This design was run with a modified .lib file in place of the original IHP SG13G2 PDK's. Gate delays, capacitances and power were changed (see the excerpt below), so these are not the results of the original IHP SG13G2. The PDK's .lef, .gds and wire RC files are unchanged.

===== src/rtl/dsp_ctrl.sv =====
// DSP48 job sequencer: issues len operand reads / result writes, drains the pipeline, then pulses done.
// Optional macro DSP_ACC_EN: accumulate (dot-product) mode with a single result write at address 0.
module dsp_ctrl #(
  parameter int ADDR_WIDTH    = 5,
  parameter int ALUMODE_WIDTH = 4,
  parameter int OPMODE_WIDTH  = 7,
  parameter int INMODE_WIDTH  = 5,
  parameter int DRAIN_CYCLES  = 4,
  parameter logic [OPMODE_WIDTH-1:0] OP_MUL = 7'b0000101,
  parameter logic [OPMODE_WIDTH-1:0] OP_MAC = 7'b0100101
) (
  input  logic                     clk_i,
  input  logic                     rst_ni,
  input  logic                     start_i,
  input  logic [ADDR_WIDTH-1:0]    len_i,
  input  logic                     abort_i,
  output logic [ADDR_WIDTH-1:0]    bram0_r_addr_o,
  output logic                     bram1_web_o,
  output logic [ADDR_WIDTH-1:0]    bram1_w_addr_o,
  output logic [ALUMODE_WIDTH-1:0] alumode_o,
  output logic [OPMODE_WIDTH-1:0]  opmode_o,
  output logic [INMODE_WIDTH-1:0]  inmode_o,
  output logic                     busy_o,
  output logic                     done_o
);

  localparam int DCW = (DRAIN_CYCLES > 1) ? $clog2(DRAIN_CYCLES) : 1;

  typedef enum logic [1:0] {IDLE, RUN, DRAIN, DONE} state_t;

  state_t                  state;
  logic [ADDR_WIDTH-1:0]   idx;
  logic [ADDR_WIDTH-1:0]   len;
  logic [DCW-1:0]          drain_cnt;

  // Controls for the element issued in the coming cycle; outputs are registered from these.
  logic [ADDR_WIDTH-1:0]   iss_idx;
  logic [ADDR_WIDTH-1:0]   iss_len;
  logic                    iss_last;
  logic                    iss_web;
  logic [ADDR_WIDTH-1:0]   iss_waddr;
  logic [OPMODE_WIDTH-1:0] iss_opmode;

  always_comb begin
    iss_idx    = (state == IDLE) ? '0 : idx + 1'b1;
    iss_len    = (state == IDLE) ? len_i : len;
    iss_last   = (iss_idx == iss_len - 1'b1);
`ifdef DSP_ACC_EN
    iss_web    = iss_last;
    iss_waddr  = '0;
    iss_opmode = (iss_idx == '0) ? OP_MUL : OP_MAC;
`else
    iss_web    = 1'b1;
    iss_waddr  = iss_idx;
    iss_opmode = OP_MUL;
`endif
  end

`ifndef DSP_ACC_EN
  logic unused_op_mac;
  assign unused_op_mac = ^OP_MAC;
`endif

  always_ff @(posedge clk_i or negedge rst_ni) begin
    if (!rst_ni) begin
      state          <= IDLE;
      idx            <= '0;
      len            <= '0;
      drain_cnt      <= '0;
      bram0_r_addr_o <= '0;
      bram1_web_o    <= 1'b0;
      bram1_w_addr_o <= '0;
      alumode_o      <= '0;
      opmode_o       <= '0;
      inmode_o       <= '0;
      busy_o         <= 1'b0;
      done_o         <= 1'b0;
    end else begin
      // Outputs fall back to idle values unless the next state drives them.
      bram0_r_addr_o <= '0;
      bram1_web_o    <= 1'b0;
      bram1_w_addr_o <= '0;
      alumode_o      <= '0;
      opmode_o       <= '0;
      inmode_o       <= '0;
      busy_o         <= 1'b0;
      done_o         <= 1'b0;
      case (state)
        IDLE: begin
          if (start_i && !abort_i) begin
            if (len_i != '0) begin
              state          <= RUN;
              idx            <= '0;
              len            <= len_i;
              busy_o         <= 1'b1;
              bram0_r_addr_o <= iss_idx;
              bram1_web_o    <= iss_web;
              bram1_w_addr_o <= iss_waddr;
              opmode_o       <= iss_opmode;
            end else begin
              state  <= DONE;
              done_o <= 1'b1;
            end
          end
        end
        RUN: begin
          if (abort_i) begin
            state <= IDLE;
          end else if (idx == len - 1'b1) begin
            state     <= DRAIN;
            drain_cnt <= '0;
            busy_o    <= 1'b1;
          end else begin
            idx            <= iss_idx;
            busy_o         <= 1'b1;
            bram0_r_addr_o <= iss_idx;
            bram1_web_o    <= iss_web;
            bram1_w_addr_o <= iss_waddr;
            opmode_o       <= iss_opmode;
          end
        end
        DRAIN: begin
          if (abort_i) begin
            state <= IDLE;
          end else if (drain_cnt == DCW'(DRAIN_CYCLES - 1)) begin
            state  <= DONE;
            done_o <= 1'b1;
          end else begin
            drain_cnt <= drain_cnt + 1'b1;
            busy_o    <= 1'b1;
          end
        end
        DONE: begin
          state <= IDLE;
        end
        default: begin
          state <= IDLE;
        end
      endcase
    end
  end

endmodule

===== config.mk =====
export PLATFORM = ihp-sg13g2
export DESIGN_NAME = dsp_ctrl
export DESIGN_NICKNAME = d
export VERILOG_FILES = /design/src/rtl/dsp_ctrl.sv
export SDC_FILE = /design/constraint.sdc
export NUM_CORES = 1
export LEC_CHECK = 0
export ABC_AREA = 0
export BUFFER_PORTS_ARGS = -buffer_cell sg13g2_buf_4
export CELL_PAD_IN_SITES_DETAIL_PLACEMENT = 1
export CELL_PAD_IN_SITES_GLOBAL_PLACEMENT = 2
export CORE_MARGIN = 20
export CORE_UTILIZATION = 33
export CTS_CLUSTER_DIAMETER = 50
export DETAILED_ROUTE_END_ITERATION = 8
export LIB_FILES = /design/modified/sg13g2_stdcell_typ_1p20V_25C.lib
export PLACE_DENSITY = 0.89
export SYNTH_ARGS = -nofsm -noshare
export SYNTH_HDL_FRONTEND = slang
export SYNTH_SLANG_ARGS = --single-unit

===== constraint.sdc =====
create_clock -name clk_i -period 0.9 [get_ports clk_i]
set_input_delay 0.09 -clock clk_i [delete_from_list [all_inputs] [get_ports clk_i]]
set_output_delay 0.09 -clock clk_i [all_outputs]
set_load 0.01 [all_outputs]

===== ihp-sg13g2_excerpts/config.mk =====
# Some lines of ihp-sg13g2/config.mk
# A value set with ?= is a default, which the design's own settings replace.
export DONT_USE_CELLS += \
sg13g2_lgcp_1 \
sg13g2_sighold \
sg13g2_slgcp_1 \
sg13g2_dfrbp_2
export IO_PLACER_V ?= Metal2
export IO_PLACER_H ?= Metal3
export MIN_ROUTING_LAYER    ?= Metal2
export MAX_ROUTING_LAYER    ?= Metal5

===== ihp-sg13g2_excerpts/tech.lef =====
# Some lines of ihp-sg13g2/lef/sg13g2_tech.lef
LAYER Metal1
  TYPE ROUTING ;
  DIRECTION HORIZONTAL ;
  PITCH 0.42 ;
  WIDTH 0.16 ;
END Metal1
LAYER Metal2
  TYPE ROUTING ;
  DIRECTION VERTICAL ;
  PITCH 0.48 ;
  WIDTH 0.20 ;
END Metal2
LAYER Metal3
  TYPE ROUTING ;
  DIRECTION HORIZONTAL ;
  PITCH 0.42 ;
  WIDTH 0.20 ;
END Metal3
LAYER Metal4
  TYPE ROUTING ;
  DIRECTION VERTICAL ;
  PITCH 0.48 ;
  WIDTH 0.20 ;
END Metal4
LAYER Metal5
  TYPE ROUTING ;
  DIRECTION HORIZONTAL ;
  PITCH 0.42 ;
  WIDTH 0.20 ;
END Metal5
# Some lines of ihp-sg13g2/lef/sg13g2_stdcell.lef
SITE CoreSite
  CLASS CORE ;
  SIZE 0.48 BY 3.78 ;
END CoreSite

===== ihp-sg13g2_excerpts/setRC.tcl =====
# Some lines of ihp-sg13g2/setRC.tcl
# kohm/um and pF/um, for estimates until the routed wires are extracted.
set_layer_rc -layer Metal2 -resistance 2.53519E-03 -capacitance 1.69121E-04
set_layer_rc -layer Metal3 -resistance 1.54329E-03 -capacitance 1.82832E-04
set_layer_rc -layer Metal4 -resistance 6.31424E-04 -capacitance 1.66454E-04
set_layer_rc -layer Metal5 -resistance 6.84051E-04 -capacitance 8.57431E-05
set_wire_rc -signal -resistance 2.07259E-03 -capacitance 1.73072E-04
set_wire_rc -clock -resistance 2.48603E-03 -capacitance 1.44812E-04

===== ihp-sg13g2_excerpts/modified/cells.lib =====
/* modified .lib: these are not the original PDK's values */
/* An excerpt, not the whole library; the values are the modified ones that the flow read. Cells:
   for some kinds of gate, the type with the most total area after synthesis of the first run. It
   also covers part of the worst setup path after synthesis of the first run. Delay tables are given
   for some arcs of that path, cut to the rows and columns near its slews and loads. Of an arc's
   conditions, only those that set its delay on the path are kept. Further tables are examples, with
   their first few index points only. Everything else is left out. */
/* /design/modified/sg13g2_stdcell_typ_1p20V_25C.lib (modified) */
library (sg13g2_stdcell_typ_1p20V_25C) {
  delay_model : table_lookup;
  capacitive_load_unit (1,pf);
  leakage_power_unit : "1pW";
  time_unit : "1ns";
  voltage_unit : "1V";
  nom_voltage : 1.2;
  power_lut_template (POWER_7x7ds1) {
    variable_1 : input_transition_time;
    variable_2 : total_output_net_capacitance;
  }
  lu_table_template (TIMING_DELAY_7x7ds1) {
    variable_1 : input_net_transition;
    variable_2 : total_output_net_capacitance;
  }
  power_lut_template (passive_POWER_7x1ds1) {
    variable_1 : input_transition_time;
  }
  cell (sg13g2_a21o_1) {
    area : 12.7008;
    pin (X) {
      direction : "output";
      function : "((A1*A2)+B1)";
      timing () {
        related_pin : "A2";
        timing_sense : positive_unate;
        timing_type : combinational;
        when : "!B1";
        cell_fall (TIMING_DELAY_7x7ds1) {
          index_1 ("0.0966, 0.174, 0.3294");
          index_2 ("0.001, 0.0234, 0.039");
          values ( \
            "0.0830365, 0.124073, 0.146828", \
            "0.0967384, 0.138642, 0.161584", \
            "0.117186, 0.161009, 0.184213" \
          );
        }
      }
    }
    pin (A1) {
      direction : "input";
      capacitance : 0.00277193;
      rise_capacitance : 0.00276418;
      fall_capacitance : 0.00277969;
    }
    pin (A2) {
      direction : "input";
      capacitance : 0.00286349;
      rise_capacitance : 0.00290842;
      fall_capacitance : 0.00281855;
    }
    pin (B1) {
      direction : "input";
      capacitance : 0.00268426;
      rise_capacitance : 0.00274988;
      fall_capacitance : 0.00261866;
    }
  }
  cell (sg13g2_a21oi_1) {
    area : 9.072;
    cell_leakage_power : 145.386;
    pin (Y) {
      direction : "output";
      function : "!((A1*A2)+B1)";
      internal_power () {
        related_pin : "B1";
        rise_power (POWER_7x7ds1) {
          index_1 ("0.0186, 0.0966");
          index_2 ("0.001, 0.0234, 0.039");
          values ( \
            "0.00138901, 0.00166615, 0.00164058", \
            "0.00135219, 0.00151201, 0.00154175" \
          );
        }
      }
    }
    pin (A1) {
      direction : "input";
      capacitance : 0.0030742;
      rise_capacitance : 0.00304564;
      fall_capacitance : 0.00310276;
    }
    pin (A2) {
      direction : "input";
      capacitance : 0.00311048;
      rise_capacitance : 0.00315774;
      fall_capacitance : 0.00306322;
    }
    pin (B1) {
      direction : "input";
      capacitance : 0.00293586;
      rise_capacitance : 0.00300778;
      fall_capacitance : 0.00286395;
    }
  }
  cell (sg13g2_and2_1) {
    area : 9.072;
    cell_leakage_power : 338.521;
    pin (X) {
      direction : "output";
      function : "(A*B)";
      timing () {
        related_pin : "A";
        timing_sense : positive_unate;
        timing_type : combinational;
        cell_rise (TIMING_DELAY_7x7ds1) {
          index_1 ("0.0186, 0.0966, 0.174");
          index_2 ("0.001, 0.0234");
          values ( \
            "0.0543639, 0.110767", \
            "0.0807595, 0.137961", \
            "0.098081, 0.15596" \
          );
        }
      }
    }
    pin (A) {
      direction : "input";
      capacitance : 0.00241543;
      rise_capacitance : 0.00241715;
      fall_capacitance : 0.0024137;
    }
    pin (B) {
      direction : "input";
      capacitance : 0.00240931;
      rise_capacitance : 0.00246002;
      fall_capacitance : 0.0023586;
    }
  }
  cell (sg13g2_buf_1) {
    area : 7.2576;
    cell_leakage_power : 240.491;
    pin (X) {
      direction : "output";
      function : "A";
      internal_power () {
        related_pin : "A";
        rise_power (POWER_7x7ds1) {
          index_1 ("0.0186, 0.0966");
          index_2 ("0.001, 0.0234, 0.039");
          values ( \
            "0.00582871, 0.00624691, 0.00623617", \
            "0.00555191, 0.00589469, 0.00597303" \
          );
        }
      }
    }
    pin (A) {
      direction : "input";
      capacitance : 0.00176544;
      rise_capacitance : 0.00178833;
      fall_capacitance : 0.00174256;
    }
  }
  cell (sg13g2_buf_8) {
    area : 23.5872;
    pin (X) {
      direction : "output";
      function : "A";
      timing () {
        related_pin : "A";
        timing_sense : positive_unate;
        timing_type : combinational;
        cell_rise (TIMING_DELAY_7x7ds1) {
          index_1 ("0.0186, 0.0966");
          index_2 ("0.001, 0.1872");
          values ( \
            "0.0625748, 0.144156", \
            "0.10492, 0.187818" \
          );
        }
      }
    }
    pin (A) {
      direction : "input";
      capacitance : 0.00668131;
      rise_capacitance : 0.0067929;
      fall_capacitance : 0.00656972;
    }
  }
  cell (sg13g2_dfrbpq_1) {
    area : 48.9888;
    cell_leakage_power : 745.353;
    pin (Q) {
      direction : "output";
      function : "IQ";
      timing () {
        related_pin : "CLK";
        timing_sense : non_unate;
        timing_type : rising_edge;
        cell_rise (TIMING_DELAY_7x7ds1) {
          index_1 ("0.0186, 0.0966, 0.174");
          index_2 ("0.001, 0.0234");
          values ( \
            "0.109418, 0.155089", \
            "0.135718, 0.181791", \
            "0.153686, 0.199675" \
          );
        }
      }
    }
    pin (CLK) {
      direction : "input";
      capacitance : 0.00252041;
      rise_capacitance : 0.00270211;
      fall_capacitance : 0.00230842;
      internal_power () {
        rise_power (passive_POWER_7x1ds1) {
          index_1 ("0.0186, 0.0966");
          values ( \
            "0.00817463, 0.00788877" \
          );
        }
      }
    }
    pin (D) {
      direction : "input";
      capacitance : 0.00129185;
      rise_capacitance : 0.00128267;
      fall_capacitance : 0.00130105;
    }
    pin (RESET_B) {
      direction : "input";
      capacitance : 0.00462886;
      rise_capacitance : 0.0046379;
      fall_capacitance : 0.00462133;
    }
    ff (IQ,IQN) {
      clear : "RESET_B'";
      clocked_on : "CLK";
      next_state : "D";
    }
  }
  cell (sg13g2_inv_1) {
    area : 5.4432;
    cell_leakage_power : 129.787;
    pin (Y) {
      direction : "output";
      function : "!(A)";
      timing () {
        related_pin : "A";
        timing_sense : negative_unate;
        timing_type : combinational;
        cell_rise (TIMING_DELAY_7x7ds1) {
          index_1 ("0.0186, 0.0966");
          index_2 ("0.001, 0.0234, 0.039");
          values ( \
            "0.0154235, 0.0636727, 0.0961028", \
            "0.0298751, 0.0955342, 0.129256" \
          );
        }
      }
    }
    pin (A) {
      direction : "input";
      capacitance : 0.00203589;
      rise_capacitance : 0.00207263;
      fall_capacitance : 0.00199915;
    }
  }
  cell (sg13g2_mux2_1) {
    area : 18.144;
    cell_leakage_power : 386.752;
    pin (X) {
      direction : "output";
      function : "(!S*A0)+(S*A1)";
      timing () {
        related_pin : "A0";
        timing_sense : positive_unate;
        timing_type : combinational;
        cell_rise (TIMING_DELAY_7x7ds1) {
          index_1 ("0.0186, 0.0966, 0.174");
          index_2 ("0.001, 0.0234, 0.039");
          values ( \
            "0.0730967, 0.138437, 0.179507", \
            "0.105955, 0.171603, 0.212762", \
            "0.128315, 0.194789, 0.236081" \
          );
        }
      }
    }
    pin (A0) {
      direction : "input";
      capacitance : 0.00208541;
      rise_capacitance : 0.00211726;
      fall_capacitance : 0.00205356;
    }
    pin (A1) {
      direction : "input";
      capacitance : 0.00216346;
      rise_capacitance : 0.00219518;
      fall_capacitance : 0.00213174;
    }
    pin (S) {
      direction : "input";
      capacitance : 0.00378773;
      rise_capacitance : 0.00382244;
      fall_capacitance : 0.00375302;
    }
  }
  cell (sg13g2_nand2_1) {
    area : 7.2576;
    cell_leakage_power : 138.118;
    pin (Y) {
      direction : "output";
      function : "!(A*B)";
    }
    pin (A) {
      direction : "input";
      capacitance : 0.00265506;
      rise_capacitance : 0.00269343;
      fall_capacitance : 0.00261668;
    }
    pin (B) {
      direction : "input";
      capacitance : 0.00273987;
      rise_capacitance : 0.00284835;
      fall_capacitance : 0.00263138;
    }
  }
  cell (sg13g2_nand3_1) {
    area : 9.072;
    pin (Y) {
      direction : "output";
      function : "!(A*B*C)";
      timing () {
        related_pin : "B";
        timing_sense : negative_unate;
        timing_type : combinational;
        cell_fall (TIMING_DELAY_7x7ds1) {
          index_1 ("0.0186, 0.0966");
          index_2 ("0.001, 0.0234, 0.039");
          values ( \
            "0.0373204, 0.13205, 0.197151", \
            "0.0555106, 0.156145, 0.221574" \
          );
        }
      }
    }
    pin (A) {
      direction : "input";
      capacitance : 0.00264939;
      rise_capacitance : 0.00268248;
      fall_capacitance : 0.0026163;
    }
    pin (B) {
      direction : "input";
      capacitance : 0.00276873;
      rise_capacitance : 0.00286572;
      fall_capacitance : 0.00267174;
    }
    pin (C) {
      direction : "input";
      capacitance : 0.00274084;
      rise_capacitance : 0.00285223;
      fall_capacitance : 0.00262944;
    }
  }
  cell (sg13g2_nor2_1) {
    area : 7.2576;
    cell_leakage_power : 129.361;
    pin (Y) {
      direction : "output";
      function : "!(A+B)";
      timing () {
        related_pin : "B";
        timing_sense : negative_unate;
        timing_type : combinational;
        cell_fall (TIMING_DELAY_7x7ds1) {
          index_1 ("0.0186, 0.0966");
          index_2 ("0.001, 0.0234");
          values ( \
            "0.0149183, 0.0501436", \
            "0.0293736, 0.0814511" \
          );
        }
      }
    }
    pin (A) {
      direction : "input";
      capacitance : 0.00310149;
      rise_capacitance : 0.00307242;
      fall_capacitance : 0.00313056;
    }
    pin (B) {
      direction : "input";
      capacitance : 0.00297744;
      rise_capacitance : 0.00305263;
      fall_capacitance : 0.00290225;
    }
  }
  cell (sg13g2_o21ai_1) {
    area : 9.072;
    cell_leakage_power : 187.427;
    pin (Y) {
      direction : "output";
      function : "!((A1+A2)*B1)";
      timing () {
        related_pin : "A1";
        timing_sense : negative_unate;
        timing_type : combinational;
        cell_rise (TIMING_DELAY_7x7ds1) {
          index_1 ("0.0186, 0.0966, 0.174");
          index_2 ("0.001, 0.0234, 0.039");
          values ( \
            "0.0427786, 0.143121, 0.21183", \
            "0.0610229, 0.16386, 0.23275", \
            "0.0728858, 0.18161, 0.250751" \
          );
        }
      }
    }
    pin (A1) {
      direction : "input";
      capacitance : 0.00236009;
      rise_capacitance : 0.00242493;
      fall_capacitance : 0.00229524;
    }
    pin (A2) {
      direction : "input";
      capacitance : 0.00233842;
      rise_capacitance : 0.00246928;
      fall_capacitance : 0.00220756;
    }
    pin (B1) {
      direction : "input";
      capacitance : 0.00224674;
      rise_capacitance : 0.00230973;
      fall_capacitance : 0.00218375;
    }
  }
  cell (sg13g2_or2_1) {
    area : 9.072;
    cell_leakage_power : 234.386;
    pin (X) {
      direction : "output";
      function : "(A+B)";
    }
    pin (A) {
      direction : "input";
      capacitance : 0.00241938;
      rise_capacitance : 0.00241011;
      fall_capacitance : 0.00242863;
    }
    pin (B) {
      direction : "input";
      capacitance : 0.00225118;
      rise_capacitance : 0.00230198;
      fall_capacitance : 0.00220036;
    }
  }
  cell (sg13g2_or3_2) {
    area : 14.5152;
    pin (X) {
      direction : "output";
      function : "(A+B+C)";
      timing () {
        related_pin : "A";
        timing_sense : positive_unate;
        timing_type : combinational;
        cell_rise (TIMING_DELAY_7x7ds1) {
          index_1 ("0.0186, 0.0966, 0.174, 0.3294");
          index_2 ("0.001, 0.0468");
          values ( \
            "0.0677665, 0.134795", \
            "0.107603, 0.175274", \
            "0.136144, 0.205661", \
            "0.178327, 0.252049" \
          );
        }
      }
    }
    pin (A) {
      direction : "input";
      capacitance : 0.00253398;
      rise_capacitance : 0.0025421;
      fall_capacitance : 0.00252584;
    }
    pin (B) {
      direction : "input";
      capacitance : 0.00247111;
      rise_capacitance : 0.0025052;
      fall_capacitance : 0.00243701;
    }
    pin (C) {
      direction : "input";
      capacitance : 0.00234878;
      rise_capacitance : 0.0024451;
      fall_capacitance : 0.00225245;
    }
  }
  cell (sg13g2_tielo) {
    area : 7.2576;
    cell_leakage_power : 99.4986;
    pin (L_LO) {
      direction : "output";
      function : "0";
    }
  }
  cell (sg13g2_xor2_1) {
    area : 14.5152;
    cell_leakage_power : 517.488;
    pin (X) {
      direction : "output";
      function : "(A^B)";
      timing () {
        related_pin : "A";
        timing_sense : positive_unate;
        timing_type : combinational;
        when : "!B";
        cell_rise (TIMING_DELAY_7x7ds1) {
          index_1 ("0.0186, 0.0966");
          index_2 ("0.001, 0.0234, 0.039");
          values ( \
            "0.0603417, 0.172738, 0.248716", \
            "0.0913097, 0.203136, 0.279303" \
          );
        }
      }
    }
    pin (A) {
      direction : "input";
      capacitance : 0.00488348;
      rise_capacitance : 0.0049416;
      fall_capacitance : 0.00482535;
    }
    pin (B) {
      direction : "input";
      capacitance : 0.00436527;
      rise_capacitance : 0.00443425;
      fall_capacitance : 0.00429628;
    }
  }
}

(results with the modified .lib)
; Word level (Yosys, flattened, before mapping)
; Cells that the tools add are included.
[word_totals]
reg_bits = 29
latchBits = 0
ramBits = 0
romBits = 0
input_bits = 9
out_inout_bits = 29
elab_cells = 78
mem_count = 0
[classes]
n_addsub = 3
mul = 0
n_div = 0
magnitude_cmp = 0
n_eq_ne = 14
shifts = 0
muxes = 42
bitwise = 0
reduce_logical = 10
[ops]
columns = cell, n
row1 = 5-bit 2-to-1 mux, 9
row2 = 2-bit 2-to-1 mux, 10
row3 = 5-bit one-hot mux with 2 select lines, 2
row4 = 3-bit 2-to-1 mux, 4
row5 = 1-bit 2-to-1 mux, 11
row6 = 2-bit != test (second input constant), 5
row7 = 5-bit AND reduction, 2
row8 = 2-bit one-hot mux with 4 select lines, 1
row9 = 2-bit equality test (second input constant), 3
row10 = 3-bit != test (second input constant), 2
row11 = 3-bit one-hot mux with 2 select lines, 1
row12 = 3-bit AND reduction, 2
row13 = 5-bit by 1-bit adder with 5-bit output (second input constant), 1
row14 = 5-bit equality test, 1
row15 = 5-bit nonzero test, 1
row16 = 5-bit by 1-bit subtractor with 5-bit output (second input constant), 1
row17 = 2-bit by 1-bit != test with 1-bit output (second input constant), 2
row18 = 1-bit one-hot mux with 2 select lines, 2
row19 = 2-bit one-hot mux with 2 select lines, 1
row20 = 2-bit nonzero test, 2
row21 = 1-bit one-hot mux with 3 select lines, 1
row22 = 2-bit by 1-bit adder with 2-bit output (second input constant), 1
row23 = 2-bit by 1-bit equality test with 1-bit output (second input constant), 1
row24 = 2-bit logical NOT, 1
row25 = other kinds (2), 2

; Longest topological paths before layout
; Gate-level depths: netlist of the first run.
[depth]
word_depth = 5
depth_mapped = 8
mapped_depth_nobuf = 6

; Worst setup path before layout of the first run
; Ideal clock, no wire load.
[synth_timing]
path_type = reg-to-reg
from = register idx[2]
to = register idx[0]
setup_ps = 81
arrival_time_ps = 758
t_required_ps = 819
path_slack_ps = 61
stages_incl_launch_ff = 8
n_path_buf = 1
period_less_slack_ps = 839
cell_sequence = dfrbpq_1 > buf_8 > xor2_1 > nor2_1 > a221oi_1 > or3_2 > nand3_1 > a21o_1
[synth_between]
elab_chain_len = 3
[synth_lines]
columns = item, line
row1 = from (decl), 32  ; logic [ADDR_WIDTH-1:0] idx;
row2 = from (signal assigned), 114  ; idx <= iss_idx;
row3 = 5-bit equality test, 109  ; end else if (idx == len - 1'b1) begin
row4 = 2-bit != test (no source line), n/a
row5 = 5-bit AND reduction (no source line), n/a
; No other way between the ends.
; A chain may end at the register's enable or synchronous reset.

; Worst setup path in the final report of the first run
[layout_timing]
from = register idx[4]
to = register idx[2]
; The elaborated chain is that of the path after synthesis.

; Use of the excerpt's cells after synthesis of the first run
[synth_cells_by_type]
columns = cell_type, n, area_um2
row1 = dfrbpq_1, 22, 1077.8
row2 = buf_1, 21, 152.4
row3 = a21oi_1, 9, 81.6
row4 = o21ai_1, 9, 81.6
row5 = nand2_1, 9, 65.3
row6 = a21o_1, 5, 63.5
row7 = nor2_1, 8, 58.1
row8 = mux2_1, 3, 54.4
row9 = nand3_1, 6, 54.4
row10 = xor2_1, 3, 43.5
row11 = and2_1, 4, 36.3
row12 = inv_1, 6, 32.7
row13 = or2_1, 3, 27.2
row14 = buf_8, 1, 23.6
row15 = or3_2, 1, 14.5
row16 = tielo, 1, 7.3
row17 = types not in the excerpt (13), 29, 312.0
row18 = total, 140, 2186.3

; Cell delays on the worst setup path before layout of the first run
; Ideal clock, no wire load.
[synth_launch]
path_type = reg-to-reg
launch_clk_at_ns = 0.0000
[synth_arcs]
columns = cell_type, arc, edges, input_transition_ns, fanout, load_pF, cell_delay_ns, out_arrival_ns
row1 = dfrbpq_1, CLK->Q, rise->rise, 0.0000, 1, 0.0068, 0.1149, 0.1149
row2 = buf_8, A->X, rise->rise, 0.0276, 7, 0.0212, 0.0763, 0.1912
row3 = xor2_1, A->X, rise->rise, 0.0275, 3, 0.0092, 0.1051, 0.2964
row4 = nor2_1, B->Y, rise->fall, 0.0875, 1, 0.0030, 0.0322, 0.3286
row5 = a221oi_1, A2->Y, fall->rise, 0.0207, 3, 0.0080, 0.1146, 0.4432
row6 = or3_2, A->X, rise->rise, 0.1069, 3, 0.0090, 0.1232, 0.5664
row7 = nand3_1, B->Y, rise->fall, 0.0331, 6, 0.0161, 0.1053, 0.6717
row8 = a21o_1, A2->X, fall->fall, 0.1094, 1, 0.0013, 0.0859, 0.7575
[synth_path_end]
arrival_time_ns = 0.7575
t_required_ns = 0.8189
path_slack_ns = 0.0614

(results with the modified .lib)
==> results of run 1 <==
==> worst max-delay path: stages (launching register included) <==
cell,delay (ns)
dfrbpq_2,0.14
xor2_1,0.12
and2_1,0.10
a221oi_1,0.07
o21ai_1,0.16
buf_1,0.15
o21ai_1,0.05
a21o_1,0.06
==> layer usage <==
layer	vias to the layer above	GRT usage, %
Metal4	0	0
Metal3	4	7.48
Metal1	542	-
Metal2	439	10.6
Metal5	-	0
==> flip-flops by register name, summed over array words and instances (netlist names) <==
signal	cells
bram1_w_addr_o	5
busy_o	1
done_o	1
drain_cnt	2
idx	5
len	5
opmode_o	1
state	2
==> logic make-up after synthesis <==
logic type / count (synthesis) / synth area share [%]
compound gates: 27 / 12.7
xor+xnor: 4 / 2.66
buf+inv: 32 / 11.7
flops: 22 / 49.3
mux: 3 / 2.49
other cells: 1 / 0.332
simple gates: 51 / 20.8
==> layout make-up <==
cell class,count,area share (%)
clock buffer,7,3.76
multi-input combinational,85,31.6
tie,14,3.76
timing repair buffer,49,19.4
inverter,6,1.21
sequential,22,40.3
==> worst paths after layout <==
kind / from / endpoint / slack (ns) / cells after the start
worst max-delay path: idx[4] / idx[2] / -0.02 / 7
worst min-delay path: abort_i / state[1] / 0.01 / 2
worst max register to register: idx[4] / idx[2] / -0.02 / 7
worst min register to register: drain_cnt[0] / drain_cnt[0] / 0.22 / 2
max in group asynchronous: rst_ni / idx[3] / 0.63 / 2
min in group asynchronous: rst_ni / done_o / 0.05 / 1
==> power by group through the flow <==
stage / registers [mW] / logic (mW) / clock network [mW]
4_1_cts: 1.27 / 0.534 / 0.512
6_report: 1.27 / 0.576 / 0.497
3_5_place_dp: 1.28 / 0.492 / 0
5_1_grt: 1.28 / 0.639 / 0.552
3_3_place_gp: 1.27 / 0.475 / 0
2_1_floorplan: 1.24 / 0.339 / 0
==> cells in the mapped netlist <==
master     n
a21o_1     5
a21oi_1    9
a221oi_1   2
a22oi_1    2
and2_1     4
and3_1     1
buf_1     21
buf_2      2
buf_4      2
buf_8      1
dfrbpq_1  22
inv_1      6
mux2_1     3
nand2_1    9
nand2b_1   6
nand3_1    6
nand3b_1   2
nand4_1    1
nor2_1     8
nor2b_1    3
nor3_1     4
nor4_1     2
o21ai_1    9
or2_1      3
or2_2      1
or3_2      1
tielo      1
xnor2_1    1
xor2_1     3
==> per-stage QoR <==
| step | power (mW) | cell area (sq um) | utilization, % | instances |
|---|---|---|---|---|
| after floorplan | 1.58 | 2280 | - | 153 |
| after global placement | 1.74 | 2480 | 40.4 | 162 |
| after detailed placement | 1.77 | 2480 | 40.4 | 162 |
| after CTS | 2.31 | 2640 | 43.1 | 176 |
| after global routing | 2.47 | 2700 | 44.0 | 183 |
| final | 2.34 | 2700 | 44.0 | 183 |
==> repair_timing <==
item                       CTS  global route
hold buffers                 0             0
gates resized for setup      4             3
setup buffers                7             7
setup endpoints to repair    8            11
pin swaps                   13             9
==> results.md, run 1 <==
* Status: finished with violations
* Failing checks: negative setup slack
* Endpoints failing hold at 0
* Min-Delay Path Class: in -> reg
* Post-Synthesis Cells at 140
* Crit path capture type: flop
* Final period util at 102%
* Hold WS at 0.0133 ns
* Min Tclk post-route at 0.919 ns
* Comb pwr share at 24.6%
* PwrDens at 867 nW/um^2
* All-Layer GR Usage at 4.42%
* Int Pwr at 1.74 mW
* Sw Share at 25.7%
* DR WL/cell at 24.7 microns
* Share of the synthesized area in the top cell type at 49.3%
* Initial core utilization at 35.7%
* Max-fanout violation count at 0
* Fmax at 1090 MHz
* Seq. cell area at 1090 sq um
* Post-layout net count at 192
* Gr ovfl total at 0
* Core box area at 6130 sq um
* Clock Power Share at 21.3%
* Max-cap violation count at 0
* # clock sinks at 22
* Critical path startpoint category: flop
* I/O Buffers at 23
* Slew headroom at 93.1%
* Clock Skew at 0.00534 ns
* Largest net degree at the start of global routing at 9
* H-tree level count at 2
* Metal3 routed WL at 2.13 mm
* Hpwl dp at 3.48 mm
* Metal4 routed WL at 12 microns
* CP Data Arrival Time at 1.06 ns
* Worst setup path class: reg -> reg
* Largest cells by area after synthesis: dfrbpq_1 49%, buf_1 7.0%, a21oi_1 3.7%, o21ai_1 3.7%, nand2_1 3.0%
* Via count at 985
* Final Setup Violations at 5
* DIE HEIGHT at 121 microns
* Io pins at 38
* Clock-pin slew on the worst setup and hold paths at 0.05 ns
* Final WL at 4.52 mm
* Clock buffer depth at 2
* Reg power frac at 54.1%
* Leading area contributor after synthesis: dfrbpq_1
* Post-route setup slack at -0.0188 ns
* Die extent in x at 121 microns
* Worst VDD drop at 4290 uV
* Multi-input gate area at 853 sq um
* Layout fillers at 438
* Max-slew violations at 0
* Number of detailed-route iterations in the first pass at 4
* Post-route antenna net violation count at 0
* Share of layout cells above drive strength 1 at 21.3%
* Most frequent cells in the layout: 30 x buf_4, 25 x buf_1, 17 x dfrbpq_1, 14 x tielo
* Root Driver: buf_4
* Number of global-route vias before repair at 1061
* Commonest non-fill, non-tap cell in the layout: buf_4
* Die area at 14700 sq um
* Drt drc at 0
* CTS tree: built
* Via density at 5.38
* Synth cell types at 29
* Clock Latency Late Sink at 0.21 ns
* Wl on Metal2 at 2.37 mm
* Sum Neg Setup Slack at -0.0487 ns
* Net switching power at 0.602 mW
* RSZ-0062 raised after global routing: true
* Synth warn at 1
* WP data required at 1.04 ns
* CTS buffer count at 5
* Max FO, Critical Path at 6
* Mapped Area at 2190 sq um
* Sequential area share after synthesis at 49.3%
* GP Congestion at 0.538
* Dpl ws at -0.0591 ns
* Rows at 20
* Max Used Layer: Metal4
* First-pass GRT wire length at 7.01 mm
* Antenna violations before repair at 0
* Diodes inserted at 0
* Synth Area per Inst at 15.6 sq um
* #FFs+latches synth at 22
* Leak pwr at 365 nW
* DRT iter0 DRCs at 42
* Least-Margin Pin Slew at 0.174 ns
* Tap cells at 0
* Syn-to-layout area delta at 23.5%
Power figures use the tool's default switching activity.
==> run 2, diff against run 1 <==
--- a/config.mk
+++ b/config.mk
@@ -12,6 +12,7 @@
 export CORE_MARGIN = 20
 export CORE_UTILIZATION = 33
 export CTS_CLUSTER_DIAMETER = 50
+export CTS_CLUSTER_SIZE = 5
 export DETAILED_ROUTE_END_ITERATION = 8
 export LIB_FILES = /design/modified/sg13g2_stdcell_typ_1p20V_25C.lib
 export PLACE_DENSITY = 0.89
==> constraint.sdc (replaced) <==
create_clock -name clk_i -period 1 [get_ports clk_i]
set_input_delay 0.1 -clock clk_i [delete_from_list [all_inputs] [get_ports clk_i]]
set_output_delay 0.1 -clock clk_i [all_outputs]
set_load 0.01 [all_outputs]
(results with the modified .lib)
==> results.md, run 2 (same netlist as run 1, synthesis figures left out) <==
* Diodes inserted at 0
* H-tree level count at 2
* Io pins at 38
* Post-layout net count at 179
* WP data required at 1.13 ns
* Least-Margin Pin Slew at 0.181 ns
* Largest regs: bram1_w_addr_o: 5 flops, idx: 5 flops, len: 5 flops
* Worst setup path class: reg -> reg
* Initial core utilization at 35.7%
* Drt drc at 0
* Post-route antenna net violation count at 0
* I/O Buffers at 23
* Fmax at 1060 MHz
* # clock sinks at 22
* CP max-delay cell: dfrbpq_1
* Clock Skew at 0.00671 ns
* Syn-to-layout area delta at 18.8%
* Die area at 14700 sq um
* Max FO, Critical Path at 6
* Die extent in x at 121 microns
* Number of detailed-route iterations in the first pass at 4
* Layout fillers at 445
* Rows at 20
* Final Setup Violations at 0
* Root Driver: buf_4
* Multi-input gate area at 853 sq um
* Final Total Pwr at 2.04 mW
* GP Congestion at 0.538
* Clock Latency Late Sink at 0.21 ns
* Core box area at 6130 sq um
* Crit path capture type: flop
* Worst Setup SP: idx[4]
* PwrDens at 786 nW/um^2
* # hold bufs at CTS at 0
* Min-Delay Path Class: in -> reg
* Share of layout cells above drive strength 1 at 20.6%
* Buf/Inv on CP at 0
* Worst VDD drop at 5050 uV
* Slowest stage delay, CP at 0.16 ns
* Hpwl dp at 3.65 mm
* Final WL at 4.52 mm
* CP Data Arrival Time at 1.07 ns
* DIE HEIGHT at 121 microns
* Seq. cell area at 1080 sq um
* Most frequent cells in the layout: 30 x buf_4, 21 x dfrbpq_1, 14 x tielo, 12 x buf_1
* DRT iter0 DRCs at 46
* Clock-pin slew on the worst setup and hold paths at 0.05 ns
* Min Tclk post-route at 0.943 ns
* Worst r2r src: idx[4]
* CTS buffer count at 5
* Worst path top cell family by delay: simple AND/OR/NAND/NOR gates
* First-pass GRT wire length at 7.11 mm
* Final period util at 94.3%
* Via count at 975
* Hold WS at 0.0256 ns
* Commonest non-fill, non-tap cell in the layout: buf_4
* Status: finished clean
* Largest net degree at the start of global routing at 9
* CTS tree: built
* Tap cells at 0
* Endpoints failing hold at 0
* Clock buffer depth at 2
* Max-slew violations at 0
* Max-fanout violation count at 0
* Number of global-route vias before repair at 1061
* Leak pwr at 378 nW
* All-Layer GR Usage at 4.48%
* CP cell instances: xor2_1 > nor2_1 > a221oi_1 > or3_2 > nand3_1 > a21o_1
* Slew headroom at 92.8%
* Gr ovfl total at 0
* Via density at 5.74
* Critical path startpoint category: flop
* Antenna violations before repair at 0
* Max-cap violation count at 0
* DR WL/cell at 26.6 microns
* Hold path start: abort_i
run 2: where the power goes:
group,switching (mW),internal [mW]
combinational,0.213,0.216
clock,0.189,0.260
sequential,0.125,1.04
run 2: path summary, 6_finish.rpt:
kind	to	slack (ns)	depth (start not counted)
worst max register to register	idx[2]	0.06	6
worst min register to register	len[4]	0.21	2
min in group asynchronous	idx[1]	0.06	1
worst min-delay path	state[1]	0.03	2
max in group asynchronous	len[0]	0.71	2
worst max-delay path	idx[2]	0.06	6
run 2: cell type report:
class / instances / area share, %
inverter: 6 / 1.26
timing repair buffer: 36 / 16.6
tie: 14 / 3.91
sequential: 22 / 41.6
clock buffer: 7 / 3.91
multi-input combinational: 85 / 32.8
run 2: timing repair:
action,4_1_cts,5_1_grt
gates resized for setup,0,2
setup buffers,0,7
setup endpoints to repair,0,8
run 2: metrics by stage:
stage	cells	instance area [sq um]	setup TNS (ns)	setup slack, ns	utilization, %
floorplan	153	2280	0	0.161	-
global placement	156	2430	0	0.0792	39.7
detailed placement	156	2430	0	0.0222	39.7
CTS	163	2540	0	0.0141	41.4
global route	170	2600	-0.0399	-0.0156	42.4
finish	170	2600	0	0.0572	42.4
run 2: routing by layer:
metal	up-vias	routed length, microns	global-route usage, %
Metal1	520	-	-
Metal2	445	2300	10.7
Metal3	10	2180	7.60
Metal4	0	39	0
Metal5	-	0	0
==> run 3, diff against run 2 <==
--- a/config.mk
+++ b/config.mk
@@ -16,6 +16,7 @@
 export DETAILED_ROUTE_END_ITERATION = 8
 export LIB_FILES = /design/modified/sg13g2_stdcell_typ_1p20V_25C.lib
 export PLACE_DENSITY = 0.89
+export SETUP_SLACK_MARGIN = 0.3
 export SYNTH_ARGS = -nofsm -noshare
 export SYNTH_HDL_FRONTEND = slang
 export SYNTH_SLANG_ARGS = --single-unit
(results with the modified .lib)
==> results.md, run 3 (same netlist as run 1, synthesis figures left out) <==
* Sw Share at 25.7%
* Comb pwr share at 25.6%
* Worst hold endpoint: state[1]
* Status: finished clean
* WP data required at 1.14 ns
* CP Data Arrival Time at 1.11 ns
* Commonest non-fill, non-tap cell in the layout: buf_4
* Worst hold path depth at 2
* GP Congestion at 0.500
* Final Setup Violations at 0
* Flop-to-flop setup slack at 0.03 ns
* Placed inst area at 2450 sq um
* Int Pwr at 1.60 mW
* H-tree level count at 2
* Most common cell on crit path: o21ai_1
* Hpwl dp at 3.40 mm
* # hold bufs at CTS at 0
* Worst path top cell family by delay: compound AO/OA/AOI/OAI gates
* Post-layout net count at 187
* Min-Delay Path Class: in -> reg
* Hold path start: abort_i
* Fin cells at 178
* Largest regs: bram1_w_addr_o: 5 flops, idx: 5 flops, len: 5 flops
* Diodes inserted at 0
* Tap cells at 0
* Core box area at 6130 sq um
* First-pass GRT wire length at 7.03 mm
* Max-cap violation count at 0
* Endpoints failing hold at 0
* All-Layer GR Usage at 4.46%
* Clock Latency Late Sink at 0.21 ns
* Post-route setup slack at 0.0320 ns
* Least-Margin Pin Slew at 0.225 ns
* Share of layout cells above drive strength 1 at 34.8%
* Clock Power Share at 20.2%
* Antenna violations before repair at 0
* DIE HEIGHT at 121 microns
* Clock-pin slew on the worst setup and hold paths at 0.05 ns
* CP max-delay cell: dfrbpq_2
* Post-route antenna net violation count at 0
* Crit path capture type: flop
* Largest net degree at the start of global routing at 9
* Hold WS at 0.0347 ns
* Max-slew violations at 0
* RSZ-0062 raised after global routing: true
* Clock Skew at 0.00392 ns
* R2R Path End: idx[3]
* Via count at 1001
* Gr ovfl total at 0
* Clock buffer depth at 2
* Number of detailed-route iterations in the first pass at 4
* Syn-to-layout area delta at 28.7%
* Max-fanout violation count at 0
* Reg power frac at 54.2%
* DRT iter0 DRCs at 22
* Critical path startpoint category: flop
* Fin area at 2810 sq um
* PwrDens at 765 nW/um^2
* Leak pwr at 363 nW
* Buf/Inv on CP at 2
* Worst r2r src: idx[4]
* Final WL at 4.59 mm
* Drt drc at 0
* Fmax at 1030 MHz
* CP cell instances: xor2_1 > and2_1 > a221oi_1 > buf_1 > o21ai_1 > buf_2 > o21ai_1 > a21o_1
* Worst VDD drop at 4900 uV
* # clock sinks at 22
* Number of global-route vias before repair at 1107
* Placed insts at 157
* Worst R2R Path Depth at 8
* CTS buffer count at 5
* Io pins at 38
* Initial core utilization at 35.7%
* Max FO, Critical Path at 3
* DR WL/cell at 25.8 microns
* Die area at 14700 sq um
* Most frequent cells in the layout: 30 x buf_4, 14 x tielo, 14 x dfrbpq_1, 14 x buf_1, 9 x o21ai_1
* Root Driver: buf_4
* Slowest stage delay, CP at 0.14 ns
* Rows at 20
* Slew headroom at 91.0%
* Min Tclk post-route at 0.968 ns
* CTS tree: built
* Die extent in x at 121 microns
* Dpl ws at 0.0433 ns
* Via density at 5.62
* Final period util at 96.8%
* Net switching power at 0.554 mW
* Worst setup path class: reg -> reg
* I/O Buffers at 23
run 3: timing repair:
action / CTS / global route
pin swaps: 7 / 11
gates resized for setup: 14 / 18
setup buffers: 12 / 2
endpoints found under the hold margin: 0 / 0
endpoints found under the setup margin: 15 / 18
run 3: final cells by class:
type                            instances  area [sq um]
Fill cell                             431          3320
Sequential cell                        22          1090
Multi-Input combinational cell         85           913
Timing Repair Buffer                   44           572
Tie cell                               14           102
Clock buffer                            7           102
Inverter                                6          34.5
run 3: stage by stage:
stage                     total power [mW]  util (%)  TNS (ns)
final                                 2.15      45.9         0
after CTS                             2.10      44.1         0
after global placement                1.55      39.9         0
after floorplan                       1.43         -         0
after detailed placement              1.57      39.9         0
after global routing                  2.27      45.9    -0.204
run 3: power by group through the flow:
| stage | combinational (mW) | sequential (mW) | clock (mW) |
|---|---|---|---|
| 2_1_floorplan | 0.306 | 1.12 | 0 |
| 3_3_place_gp | 0.399 | 1.15 | 0 |
| 3_5_place_dp | 0.413 | 1.16 | 0 |
| 4_1_cts | 0.487 | 1.16 | 0.453 |
| 5_1_grt | 0.602 | 1.18 | 0.487 |
| 6_report | 0.551 | 1.17 | 0.435 |
run 3: worst max path at each step:
stage / start / to / slack, ns / cells past startpoint
floorplan: idx[2] / idx[0] / 0.19 / 7
global placement: len[1] / idx[3] / 0.08 / 6
detailed placement: len[0] / idx[3] / 0.04 / 6
CTS: len[2] / idx[4] / 0.06 / 6
global route: len[2] / bram1_w_addr_o[2] / -0.04 / 8
finish: idx[4] / idx[3] / 0.03 / 8
run 3: metal layers:
metal | global-route usage, % | up-vias | wire length [microns]
Metal5 | 0 | - | 0
Metal4 | 0 | 0 | 28
Metal3 | 6.88 | 8 | 1910
Metal2 | 11.5 | 461 | 2650
Metal1 | - | 532 | -
run 3: worst reg2reg max path, stage delays in order (launching register included):
cell and delay [ns]:
dfrbpq_2 0.14, xor2_1 0.13, and2_1 0.11, a221oi_1 0.06
buf_1 0.11, o21ai_1 0.11, buf_2 0.14, o21ai_1 0.05
a21o_1 0.06
